**src/rtl/fir_filter.sv**
```systemverilog
// 4-tap direct-form FIR filter with compile-time coefficients.
// Each accepted sample shifts the delay line; output is registered.
module fir_filter #(
    parameter logic signed [7:0] COEF0 = 8'sd1,
    parameter logic signed [7:0] COEF1 = 8'sd2,
    parameter logic signed [7:0] COEF2 = 8'sd3,
    parameter logic signed [7:0] COEF3 = 8'sd4
) (
    input  logic               clk,
    input  logic               rst_n,
    input  logic               data_en,
    input  logic signed [7:0]  data,
    output logic signed [17:0] result,
    output logic               result_valid
);

    // 16-bit copies so each 16x16 product is exact and signed.
    localparam logic signed [15:0] C0 = 16'(COEF0);
    localparam logic signed [15:0] C1 = 16'(COEF1);
    localparam logic signed [15:0] C2 = 16'(COEF2);
    localparam logic signed [15:0] C3 = 16'(COEF3);

    logic signed [7:0]  x1_q, x1_d;
    logic signed [7:0]  x2_q, x2_d;
    logic signed [7:0]  x3_q, x3_d;
    logic signed [17:0] result_q, result_d;
    logic               valid_q, valid_d;

    logic signed [15:0] p0, p1, p2, p3;
    logic signed [17:0] sum;

    // Tap products and exact 18-bit sum over the pre-edge delay line.
    always_comb begin
        p0  = C0 * 16'(data);
        p1  = C1 * 16'(x1_q);
        p2  = C2 * 16'(x2_q);
        p3  = C3 * 16'(x3_q);
        sum = 18'(p0) + 18'(p1) + 18'(p2) + 18'(p3);
    end

    // Next state: only accepted samples advance the line and output.
    always_comb begin
        x1_d     = x1_q;
        x2_d     = x2_q;
        x3_d     = x3_q;
        result_d = result_q;
        valid_d  = 1'b0;
        if (data_en) begin
            x1_d     = data;
            x2_d     = x1_q;
            x3_d     = x2_q;
            result_d = sum;
            valid_d  = 1'b1;
        end
    end

    // State registers, cleared asynchronously.
    always_ff @(posedge clk or negedge rst_n) begin
        if (!rst_n) begin
            x1_q     <= '0;
            x2_q     <= '0;
            x3_q     <= '0;
            result_q <= '0;
            valid_q  <= 1'b0;
        end else begin
            x1_q     <= x1_d;
            x2_q     <= x2_d;
            x3_q     <= x3_d;
            result_q <= result_d;
            valid_q  <= valid_d;
        end
    end

    assign result       = result_q;
    assign result_valid = valid_q;

endmodule

```
**config.mk**
```make
export PLATFORM = ihp-sg13g2
export DESIGN_NAME = fir_filter
export DESIGN_NICKNAME = d
export VERILOG_FILES = /design/src/rtl/fir_filter.sv
export SDC_FILE = /design/constraint.sdc
export NUM_CORES = 1
export LEC_CHECK = 0
export BUFFER_PORTS_ARGS = -buffer_cell sg13g2_buf_2
export CAP_MARGIN = 20
export CORE_ASPECT_RATIO = 0.6
export CORE_UTILIZATION = 30
export DETAILED_ROUTE_END_ITERATION = 10
export SLEW_MARGIN = 40
export SYNTH_ARGS = -nofsm -noshare
export SYNTH_HDL_FRONTEND = slang
export SYNTH_SLANG_ARGS = --single-unit
```
**constraint.sdc**
```tcl
create_clock -name clk -period 3.5 [get_ports clk]
set_input_delay 1.05 -clock clk [delete_from_list [all_inputs] [get_ports clk]]
set_output_delay 1.05 -clock clk [all_outputs]
set_load 0.1 [all_outputs]
```
==> reports/summary.txt, run 1 <==
Synth Register Bits -> 37
Ports -> 30
Design area -> 5270 µm²
Mean post-synth cell area -> 15.8 µm²
PD cells -> 451 nW/µm²
H-tree depth -> 3
First-pass GRT wire length -> 12.9 mm
Drt wl/cell -> 23.0 µm
Synth Cell Area -> 4820 µm²
Diode count -> 0
# rows -> 25
Hold Path End -> result[0]$_DFFE_PN0P_
Layout cell share with drive strength beyond 1 -> 13.1%
Multi-input logic area -> 2800 µm²
Vias -> 2,103
Initial DRC count -> 102
Pin count of the biggest net entering global routing -> 9
Leak -> 662 nW
Clock Skew -> 4.57 ps
Pwr Total -> 0.00238 W
Switching share of power -> 41.7%
Synthesis warning total -> 1
Peak supply drop -> 2.86 mV
Initial Util -> 31.2%
Worst-margin pin slew -> 342 ps
Port bufs -> 29
Setup WS post-layout -> 416 ps
CTS tree -> built
Fill count -> 1,003
Hold Crit Start -> result[0]$_DFFE_PN0P_
RSZ-0062 raised after global routing -> no
# Taps -> 0
Comb pwr share -> 54.1%
Internal power -> 0.00139 W
CTS hold repair buffers -> 0
FF-to-FF End -> result[9]$_DFFE_PN0P_
Core box area -> 15,400 µm²
Post-DRT Antenna Nets -> 0
Initial antenna violation count -> 0
Count of cell types in the netlist -> 27
Switch Pwr -> 0.000989 W
Slew headroom -> 86.4%
Hold Worst Slack -> 294 ps
Register area -> 1810 µm²
Drt drc -> 0
CTS Buf Count -> 9
Sequential power share -> 32.8%
Synth-to-layout area growth -> 9.42%
Syn nets -> 315
CP max FO -> 5
Clock-pin slew on the worst setup and hold paths -> 30 ps
Min-Delay Path Depth -> 2
Fmax -> 0.324 GHz
Reg-to-Reg Start -> x2_q[1]$_DFFE_PN0P_
CTS root buffer -> buf_8
CP endpoint kind -> register
GRT Total Usage -> 4.27%
Worst EP required -> 3560 ps
Final setup viols -> 0
Status -> complete, no violations
Cells after Synth -> 304
Max-cap violations -> 0
Startpoint Class -> primary input
Arr. time, crit path -> 3140 ps
Die span in x -> 199 µm
Vias in the first global route -> 2,157
Period utilisation layout -> 88.1%
Worst min path class -> reg -> reg
Placed inst area -> 5040 µm²
Grt ovf -> 0
Seq/Total Area, Yosys -> 37.6%
Post-CTS sizing -> 0
R2r worst-path depth -> 14
Primary FF master, synth -> dfrbpq_1
Final nets -> 354
Min cycle time layout -> 3080 ps
R2r setup slk -> 980 ps
Crit path kind -> in -> reg
Die ar. -> 26,400 µm²
Vias per inst -> 6.11
Die Span Y -> 133 µm
Routability cong. -> 0.471
DP HPWL -> 6.35 mm
Setup Fix Bufs, Post-CTS -> 0
Sink Count -> 37
First-pass iteration count of the detailed router -> 4
Clk pwr share -> 13.1%
Max Slew Vio Count -> 0
Setup Slack @ Placement -> 258 ps
Setup_tns -> 0 ps
Pins over their fanout limit -> 0
Worst skew pair latency -> 170 ps
Hold Fails Final Rpt -> 0
Max Root-Sink Buffers -> 2
Final wirelength -> 7.91 mm
[power by group through the flow]
stage / sequential [W] / combinational, W / clock, W
after floorplan: 0.000973 / 0.000874 / 0
after global placement: 0.000783 / 0.00126 / 0
after detailed placement: 0.000785 / 0.00129 / 0
after CTS: 0.000782 / 0.00129 / 0.000318
after global routing: 0.000794 / 0.00140 / 0.000337
final: 0.000779 / 0.00128 / 0.000311
[cells in the final DEF (no fill, tap or decap), drive strengths merged, types with 4 or more instances in the layout]
master	synthesis	layout
nor2b	10	10
inv	5	8
xnor2	48	48
nor2	25	25
buf	20	57
dfrbpq	37	37
o21ai	16	16
mux2	31	31
nor3	4	4
xor2	8	8
nand2b	15	15
nand2	22	22
a221oi	4	4
a21oi	34	34
or2	5	5
a21o	9	9
[cells by family (layout without fill, tap and decap cells)]
| family | after synthesis | count (layout) | share of synthesized area [%] |
|---|---|---|---|
| AOI/OAI and AO/OA | 64 | 64 | 13.6 |
| xor gates and xnor gates | 56 | 56 | 16.9 |
| buffers and inverters | 25 | 65 | 4.22 |
| DFF | 37 | 37 | 37.6 |
| muxes | 31 | 31 | 11.8 |
| and+or+nand+nor | 91 | 91 | 15.9 |
[metal layers]
layer	vias to the layer above	wire length [µm]	global-route usage (%)
Metal2	925	3360	8.57
Metal3	48	4350	8.40
Metal4	0	194	0.0850
Metal5	-	0	0
Metal1	1130	-	-
[worst max-delay path, cell delays in order]
cell and delay (ps):
buf_2 70, xnor2_1 160, xnor2_1 160, xnor2_1 150
xnor2_1 220, a21oi_2 110, a221oi_1 290, a221oi_1 200
or3_2 250, nand2b_1 100, a221oi_1 150, xnor2_1 120
mux2_1 110
[metrics by stage]
stage          cells  utilization (%)
2_1_floorplan    304                -
3_3_place_gp     332             32.7
3_5_place_dp     332             32.7
4_1_cts          344             34.2
5_1_grt          344             34.2
6_report         344             34.2
[cells in the mapped netlist, types with 8 or more instances]
master	instances	area share [%]
nand2b_1	15	2.8
nor2_1	25	3.8
xnor2_1	48	14
nor2b_1	10	1.9
mux2_1	28	11
a21o_1	9	2.4
nand2_1	22	3.3
buf_1	17	2.6
o21ai_1	16	3.0
dfrbpq_1	37	38
xor2_1	8	2.4
a21oi_1	31	5.8
[layout make-up]
cell class | instances | area share, %
clock buffer | 9 | 4.03
multi-input combinational | 242 | 53.1
inverter | 5 | 0.517
clock inverter | 3 | 0.310
timing repair buffer | 48 | 7.61
sequential | 37 | 34.4
[worst max path at each step]
stage / depth (start not counted) / startpoint / slack, ps / endpoint
after floorplan: 13 / data[2] / 550 / result[9]$_DFFE_PN0P_
after global placement: 14 / data[2] / 370 / result[9]$_DFFE_PN0P_
after detailed placement: 13 / data[4] / 260 / result[9]$_DFFE_PN0P_
after CTS: 13 / data[3] / 450 / result[9]$_DFFE_PN0P_
after global routing: 13 / data[4] / 260 / result[10]$_DFFE_PN0P_
final: 13 / data[4] / 420 / result[9]$_DFFE_PN0P_
[registers in the layout, indices dropped and copies added (netlist names)]
| name | flops |
|---|---|
| x2_q | 8 |
| x1_q | 8 |
| x3_q | 8 |
| result | 12 |
| result_valid | 1 |
(Power assumes the default switching activity.)
==> run 2: changes to the inputs <==
--- a/config.mk
+++ b/config.mk
@@ -10,6 +10,7 @@
 export CORE_ASPECT_RATIO = 0.6
 export CORE_UTILIZATION = 30
 export DETAILED_ROUTE_END_ITERATION = 10
+export PLACE_DENSITY = 0.55
 export SLEW_MARGIN = 40
 export SYNTH_ARGS = -nofsm -noshare
 export SYNTH_HDL_FRONTEND = slang
==> run 2 against run 1 <==
Net effect:
- first-iteration DRC count decreased by 49%
- sequential share of layout area unchanged
- final area unchanged
- clock skew decreased by 1.9 ps
- cell count unchanged
- register-to-register slack got worse by 20 ps
- critical path depth unchanged
- sequential cell count unchanged
- die area unchanged
- combinational power about the same
- routed wire length increased by 4.9%
- highest routed layer unchanged
==> reports/summary.txt, run 2 (synthesis gave the netlist of run 1 again) <==
Crit-path max cell delay -> 300 ps (about the same)
Max Slew Vio Count -> 0 (unchanged)
Max-cap violations -> 0 (unchanged)
Layout cell share with drive strength beyond 1 -> 13.1% (unchanged)
First-pass iteration count of the detailed router -> 4 (unchanged)
CTS tree -> built
Port bufs -> 29 (unchanged)
First-pass GRT wire length -> 13.8 mm (+6.9%)
Worst min path class -> reg -> reg
Status -> complete, no violations
Startpoint Class -> primary input
Hold Path End -> result[0]$_DFFE_PN0P_
Post-CTS sizing -> 0 (unchanged)
Worst path cell trace -> buf_2 -> xnor2_1 -> a21o_1 -> nand3_1 -> xnor2_1 -> a21oi_2 -> a221oi_1 -> a221oi_1 -> or4_1 -> nor3_1 -> or4_1 -> a21oi_1 -> o21ai_1
CTS Buf Count -> 9 (unchanged)
Initial Util -> 31.2% (unchanged)
Bufs and invs on worst path -> 1 (unchanged)
Die span in x -> 199 µm (unchanged)
Peak supply drop -> 8.37 mV (+190%)
Clock-pin slew on the worst setup and hold paths -> 30 ps (about the same)
Min cycle time layout -> 3120 ps (+35.9 ps)
Pin count of the biggest net entering global routing -> 9 (unchanged)
Diode count -> 0 (unchanged)
R2r setup slk -> 960 ps (-20 ps)
Pins over their fanout limit -> 0 (unchanged)
Die Span Y -> 133 µm (unchanged)
FF-to-FF End -> result[16]$_DFFE_PN0P_
Routability cong. -> 0.457 (-3.0%)
# Taps -> 0 (unchanged)
Final setup viols -> 0 (unchanged)
# rows -> 25 (unchanged)
Sink Count -> 37 (unchanged)
DP HPWL -> 6.59 mm (+3.9%)
Crit-path leading delay family -> compound AO/OA/AOI/OAI gates
Setup_tns -> 0 ps (unchanged)
Setup Fix Bufs, Post-CTS -> 0 (unchanged)
CTS root buffer -> buf_8
Slowest cell on crit path -> a221oi_1
Period utilisation layout -> 89.1% (+1.0 points)
GRT Total Usage -> 4.57% (+0.29 points)
Vias per inst -> 5.94 (-2.9%)
Fmax -> 0.321 GHz (-1.2%)
Final wirelength -> 8.30 mm (+4.9%)
Drt drc -> 0 (unchanged)
Drt wl/cell -> 24.1 µm (+4.9%)
Vias -> 2,042 (-2.9%)
Commonest non-fill, non-tap cell in the layout -> xnor2_1
Leak -> 660 nW (-0.36%)
Worst EP required -> 3540 ps (-20 ps)
Reg-to-Reg Start -> x2_q[3]$_DFFE_PN0P_
Hold Crit Start -> result[0]$_DFFE_PN0P_
RSZ-0062 raised after global routing -> no
Layout Utilization -> 34.2% (unchanged)
Commonest non-fill, non-tap cells in the layout -> xnor2_1, dfrbpq_1, a21oi_1
Placed cell count -> 332 (unchanged)
Max Root-Sink Buffers -> 2 (unchanged)
Clock Skew -> 2.67 ps (-1.91 ps)
CP endpoint kind -> register
CP max FO -> 4 (-1)
Max reg flops -> 12 (unchanged)
Final nets -> 354 (unchanged)
Fill count -> 1,024 (+2.1%)
Slew headroom -> 85.7% (-0.68 points)
Crit path kind -> in -> reg
Grt ovf -> 0 (unchanged)
Vias in the first global route -> 2,227 (+3.2%)
Synth-to-layout area growth -> 9.42% (unchanged)
Core box area -> 15,400 µm² (unchanged)
Min-Delay Path Depth -> 2 (unchanged)
Worst-margin pin slew -> 359 ps (+17.1 ps)
Non-Filler Instances -> 344 (unchanged)
Ports -> 30 (unchanged)
Initial antenna violation count -> 0 (unchanged)
Hold Fails Final Rpt -> 0 (unchanged)
H-tree depth -> 3 (unchanged)
R2r worst-path depth -> 14 (unchanged)
PD cells -> 450 nW/µm² (-0.14%)
CTS hold repair buffers -> 0 (unchanged)
Arr. time, crit path -> 3150 ps (about the same)
Post-DRT Antenna Nets -> 0 (unchanged)
Worst skew pair latency -> 170 ps (about the same)
Die ar. -> 26,400 µm² (unchanged)
Initial DRC count -> 52 (-49%)
run 2: cell type report:
cell class	instances	area [µm²]	share of cell area, %
Inverter	5	27.2	0.517
Sequential cell	37	1810	34.4
Clock buffer	9	212	4.03
Timing Repair Buffer	48	401	7.61
Clock inverter	3	16.3	0.310
Multi-Input combinational cell	242	2800	53.1
run 2: worst max path at each step:
stage               startpoint                     end  cells past startpoint
CTS                    data[3]  result[16]$_DFFE_PN0P_                     13
global placement       data[3]   result[9]$_DFFE_PN0P_                     13
detailed placement     data[3]   result[9]$_DFFE_PN0P_                     13
global route           data[2]  result[16]$_DFFE_PN0P_                     14
floorplan              data[2]   result[9]$_DFFE_PN0P_                     13
finish                 data[3]  result[16]$_DFFE_PN0P_                     13
run 2: where the power goes:
part	internal, W	total [W]	switching (W)
Clock	0.000191	0.000306	0.000114
Sequential	0.000718	0.000781	0.0000636
Combinational	0.000476	0.00128	0.000808
Total	0.00139	0.00237	0.000986
run 2: worst min-delay path, delay by kind of cell, from the launching register on:
| family | cells | cell delay [ps] |
|---|---|---|
| compound gates | 1 | 30 |
| flops | 1 | 170 |
| simple gates | 1 | 60 |
run 2: routing by layer:
layer	vias up	track usage [%]	wire length [µm]
Metal1	1128	-	-
Metal2	899	8.87	3520
Metal3	15	9.26	4700
Metal4	0	0	79
Metal5	-	0	0
run 2: through the flow:
| step | setup WS [ps] | area [µm²] | power [W] | hold WS (ps) |
|---|---|---|---|---|
| detailed placement | 203 | 5040 | 0.00208 | 286 |
| floorplan | 546 | 4820 | 0.00185 | 328 |
| finish | 381 | 5270 | 0.00237 | 294 |
| global route | 133 | 5270 | 0.00254 | 309 |
| global placement | 325 | 5040 | 0.00206 | 287 |
| CTS | 385 | 5270 | 0.00240 | 297 |
==> run 3: changes to the inputs <==
--- a/config.mk
+++ b/config.mk
@@ -11,6 +11,7 @@
 export CORE_UTILIZATION = 30
 export DETAILED_ROUTE_END_ITERATION = 10
 export PLACE_DENSITY = 0.55
+export RECOVER_POWER = 50
 export SLEW_MARGIN = 40
 export SYNTH_ARGS = -nofsm -noshare
 export SYNTH_HDL_FRONTEND = slang
==> run 3 against run 2 <==
Net effect:
- core utilization decreased by 0.12 points
- register-to-register slack about the same
- power down 0.39%
- final area down 0.34%
- cell count unchanged
- critical path depth unchanged
- clock power about the same
- worst setup slack is essentially flat
- critical path type unchanged
- critical endpoint unchanged
- largest cell class unchanged
- highest routed layer unchanged
==> reports/summary.txt, run 3 (synthesis gave the netlist of run 1 again) <==
CTS root buffer -> buf_8
Initial Util -> 31.2% (unchanged)
Max-cap violations -> 0 (unchanged)
Synth-to-layout area growth -> 9.04%
Drt drc -> 0 (unchanged)
Max Slew Vio Count -> 0 (unchanged)
CP max FO -> 4 (unchanged)
Worst EP required -> 3540 ps (about the same)
Ports -> 30 (unchanged)
Grt ovf -> 0 (unchanged)
Clock Skew -> 2.67 ps (-0.0000300 ps)
Pin count of the biggest net entering global routing -> 9 (unchanged)
Final wirelength -> 8.28 mm (-0.28%)
Reg-to-Reg Start -> x2_q[3]$_DFFE_PN0P_
Die ar. -> 26,400 µm² (unchanged)
Arr. time, crit path -> 3150 ps (about the same)
CTS Buf Count -> 9 (unchanged)
Final nets -> 354 (unchanged)
H-tree depth -> 3 (unchanged)
First-pass iteration count of the detailed router -> 4 (unchanged)
Clock-pin slew on the worst setup and hold paths -> 30 ps (about the same)
PD cells -> 450 nW/µm² (about the same)
Post-CTS sizing -> 0 (unchanged)
Min cycle time layout -> 3120 ps (+0.00400 ps)
R2r setup slk -> 960 ps (about the same)
Port bufs -> 29 (unchanged)
Diode count -> 0 (unchanged)
Peak supply drop -> 8.36 mV (-0.15%)
Initial DRC count -> 52 (unchanged)
Hold Path End -> result[0]$_DFFE_PN0P_
Core box area -> 15,400 µm² (unchanged)
Sink Count -> 37 (unchanged)
Min-Delay Path Depth -> 2 (unchanged)
Max Root-Sink Buffers -> 2 (unchanged)
Hold Crit Start -> result[0]$_DFFE_PN0P_
RSZ-0062 raised after global routing -> no
FF-to-FF End -> result[16]$_DFFE_PN0P_
Fill count -> 1,022 (-0.20%)
Drt wl/cell -> 24.1 µm (-0.28%)
DP HPWL -> 6.59 mm (unchanged)
Routability cong. -> 0.457 (unchanged)
Vias -> 2,039 (-0.15%)
R2r worst-path depth -> 14 (unchanged)
Initial antenna violation count -> 0 (unchanged)
Startpoint Class -> primary input
Crit path kind -> in -> reg
Worst path cell trace -> buf_2 -> xnor2_1 -> a21o_1 -> nand3_1 -> xnor2_1 -> a21oi_2 -> a221oi_1 -> a221oi_1 -> or4_1 -> nor3_1 -> or4_1 -> a21oi_1 -> o21ai_1
Commonest non-fill, non-tap cells in the layout -> xnor2_1, dfrbpq_1, a21oi_1
Leak -> 660 nW (about the same)
Slowest cell on crit path -> a221oi_1
CP endpoint kind -> register
Bufs and invs on worst path -> 1 (unchanged)
Hold Fails Final Rpt -> 0 (unchanged)
Worst min path class -> reg -> reg
Layout Utilization -> 34.0% (-0.12 points)
Status -> complete, no violations
Period utilisation layout -> 89.1% (about the same)
# rows -> 25 (unchanged)
GRT Total Usage -> 4.57% (unchanged)
CTS hold repair buffers -> 0 (unchanged)
Slew headroom -> 82.8% (-2.9 points)
Final setup viols -> 0 (unchanged)
Post-DRT Antenna Nets -> 0 (unchanged)
Die span in x -> 199 µm (unchanged)
Setup_tns -> 0 ps (unchanged)
Layout cell share with drive strength beyond 1 -> 10.2% (-2.9 points)
Register area -> 1810 µm² (unchanged)
Max reg flops -> 12 (unchanged)
Multi-input logic area -> 2800 µm² (unchanged)
Worst-margin pin slew -> 431 ps (+72.3 ps)
Vias per inst -> 5.93 (-0.15%)
Fmax -> 0.321 GHz (unchanged)
# Taps -> 0 (unchanged)
Die Span Y -> 133 µm (unchanged)
Crit-path max cell delay -> 300 ps (about the same)
Crit-path leading delay family -> compound AO/OA/AOI/OAI gates
Setup Fix Bufs, Post-CTS -> 0 (unchanged)
Commonest non-fill, non-tap cell in the layout -> xnor2_1
First-pass GRT wire length -> 13.8 mm (unchanged)
CTS tree -> built
Worst skew pair latency -> 170 ps (about the same)
Vias in the first global route -> 2,227 (unchanged)
Pins over their fanout limit -> 0 (unchanged)
==> run 3: worst max-delay path by stage <==
stage	start	endpoint	slack (ps)	depth (start not counted)
5_1_grt	data[2]	result[16]$_DFFE_PN0P_	130	14
6_report	data[3]	result[16]$_DFFE_PN0P_	380	13
2_1_floorplan	data[2]	result[9]$_DFFE_PN0P_	550	13
3_3_place_gp	data[3]	result[9]$_DFFE_PN0P_	330	13
3_5_place_dp	data[3]	result[9]$_DFFE_PN0P_	200	13
4_1_cts	data[3]	result[16]$_DFFE_PN0P_	390	13
==> run 3: report_power, final <==
part,internal (W),switching [W]
clock network,0.000191,0.000114
logic,0.000468,0.000807
registers,0.000718,0.0000631
==> run 3: per-stage QoR <==
step / power [W] / worst slack [ps] / instance area, µm² / std cells / hold WS (ps)
after floorplan: 0.00185 / 546 / 4820 / 304 / 328
after global placement: 0.00206 / 325 / 5040 / 332 / 287
after detailed placement: 0.00208 / 203 / 5040 / 332 / 286
after CTS: 0.00240 / 385 / 5270 / 344 / 297
after global routing: 0.00254 / 133 / 5250 / 344 / 308
final: 0.00236 / 381 / 5250 / 344 / 292
==> run 3: area by class of cell <==
class	count	share of cell area, %
repair buffers	48	7.29
inverters	5	0.518
multi-input cells	242	53.3
clock inverters	3	0.311
clock buffers	9	4.04
flip-flops and latches	37	34.5
==> run 3: worst min-delay path, delay by kind of cell (launching register included) <==
| kind | cells | cell delay (ps) |
|---|---|---|
| flops | 1 | 170 |
| simple gates | 1 | 60 |
| compound gates | 1 | 30 |
==> run 3: per-layer routing <==
metal / part of all wire, % / routed length (µm) / track usage, % / vias to the layer above
Metal1: - / - / - / 1128
Metal2: 42 / 3510 / 8.87 / 896
Metal3: 57 / 4690 / 9.26 / 15
Metal4: 0.95 / 79 / 0 / 0
Metal5: 0 / 0 / 0 / -
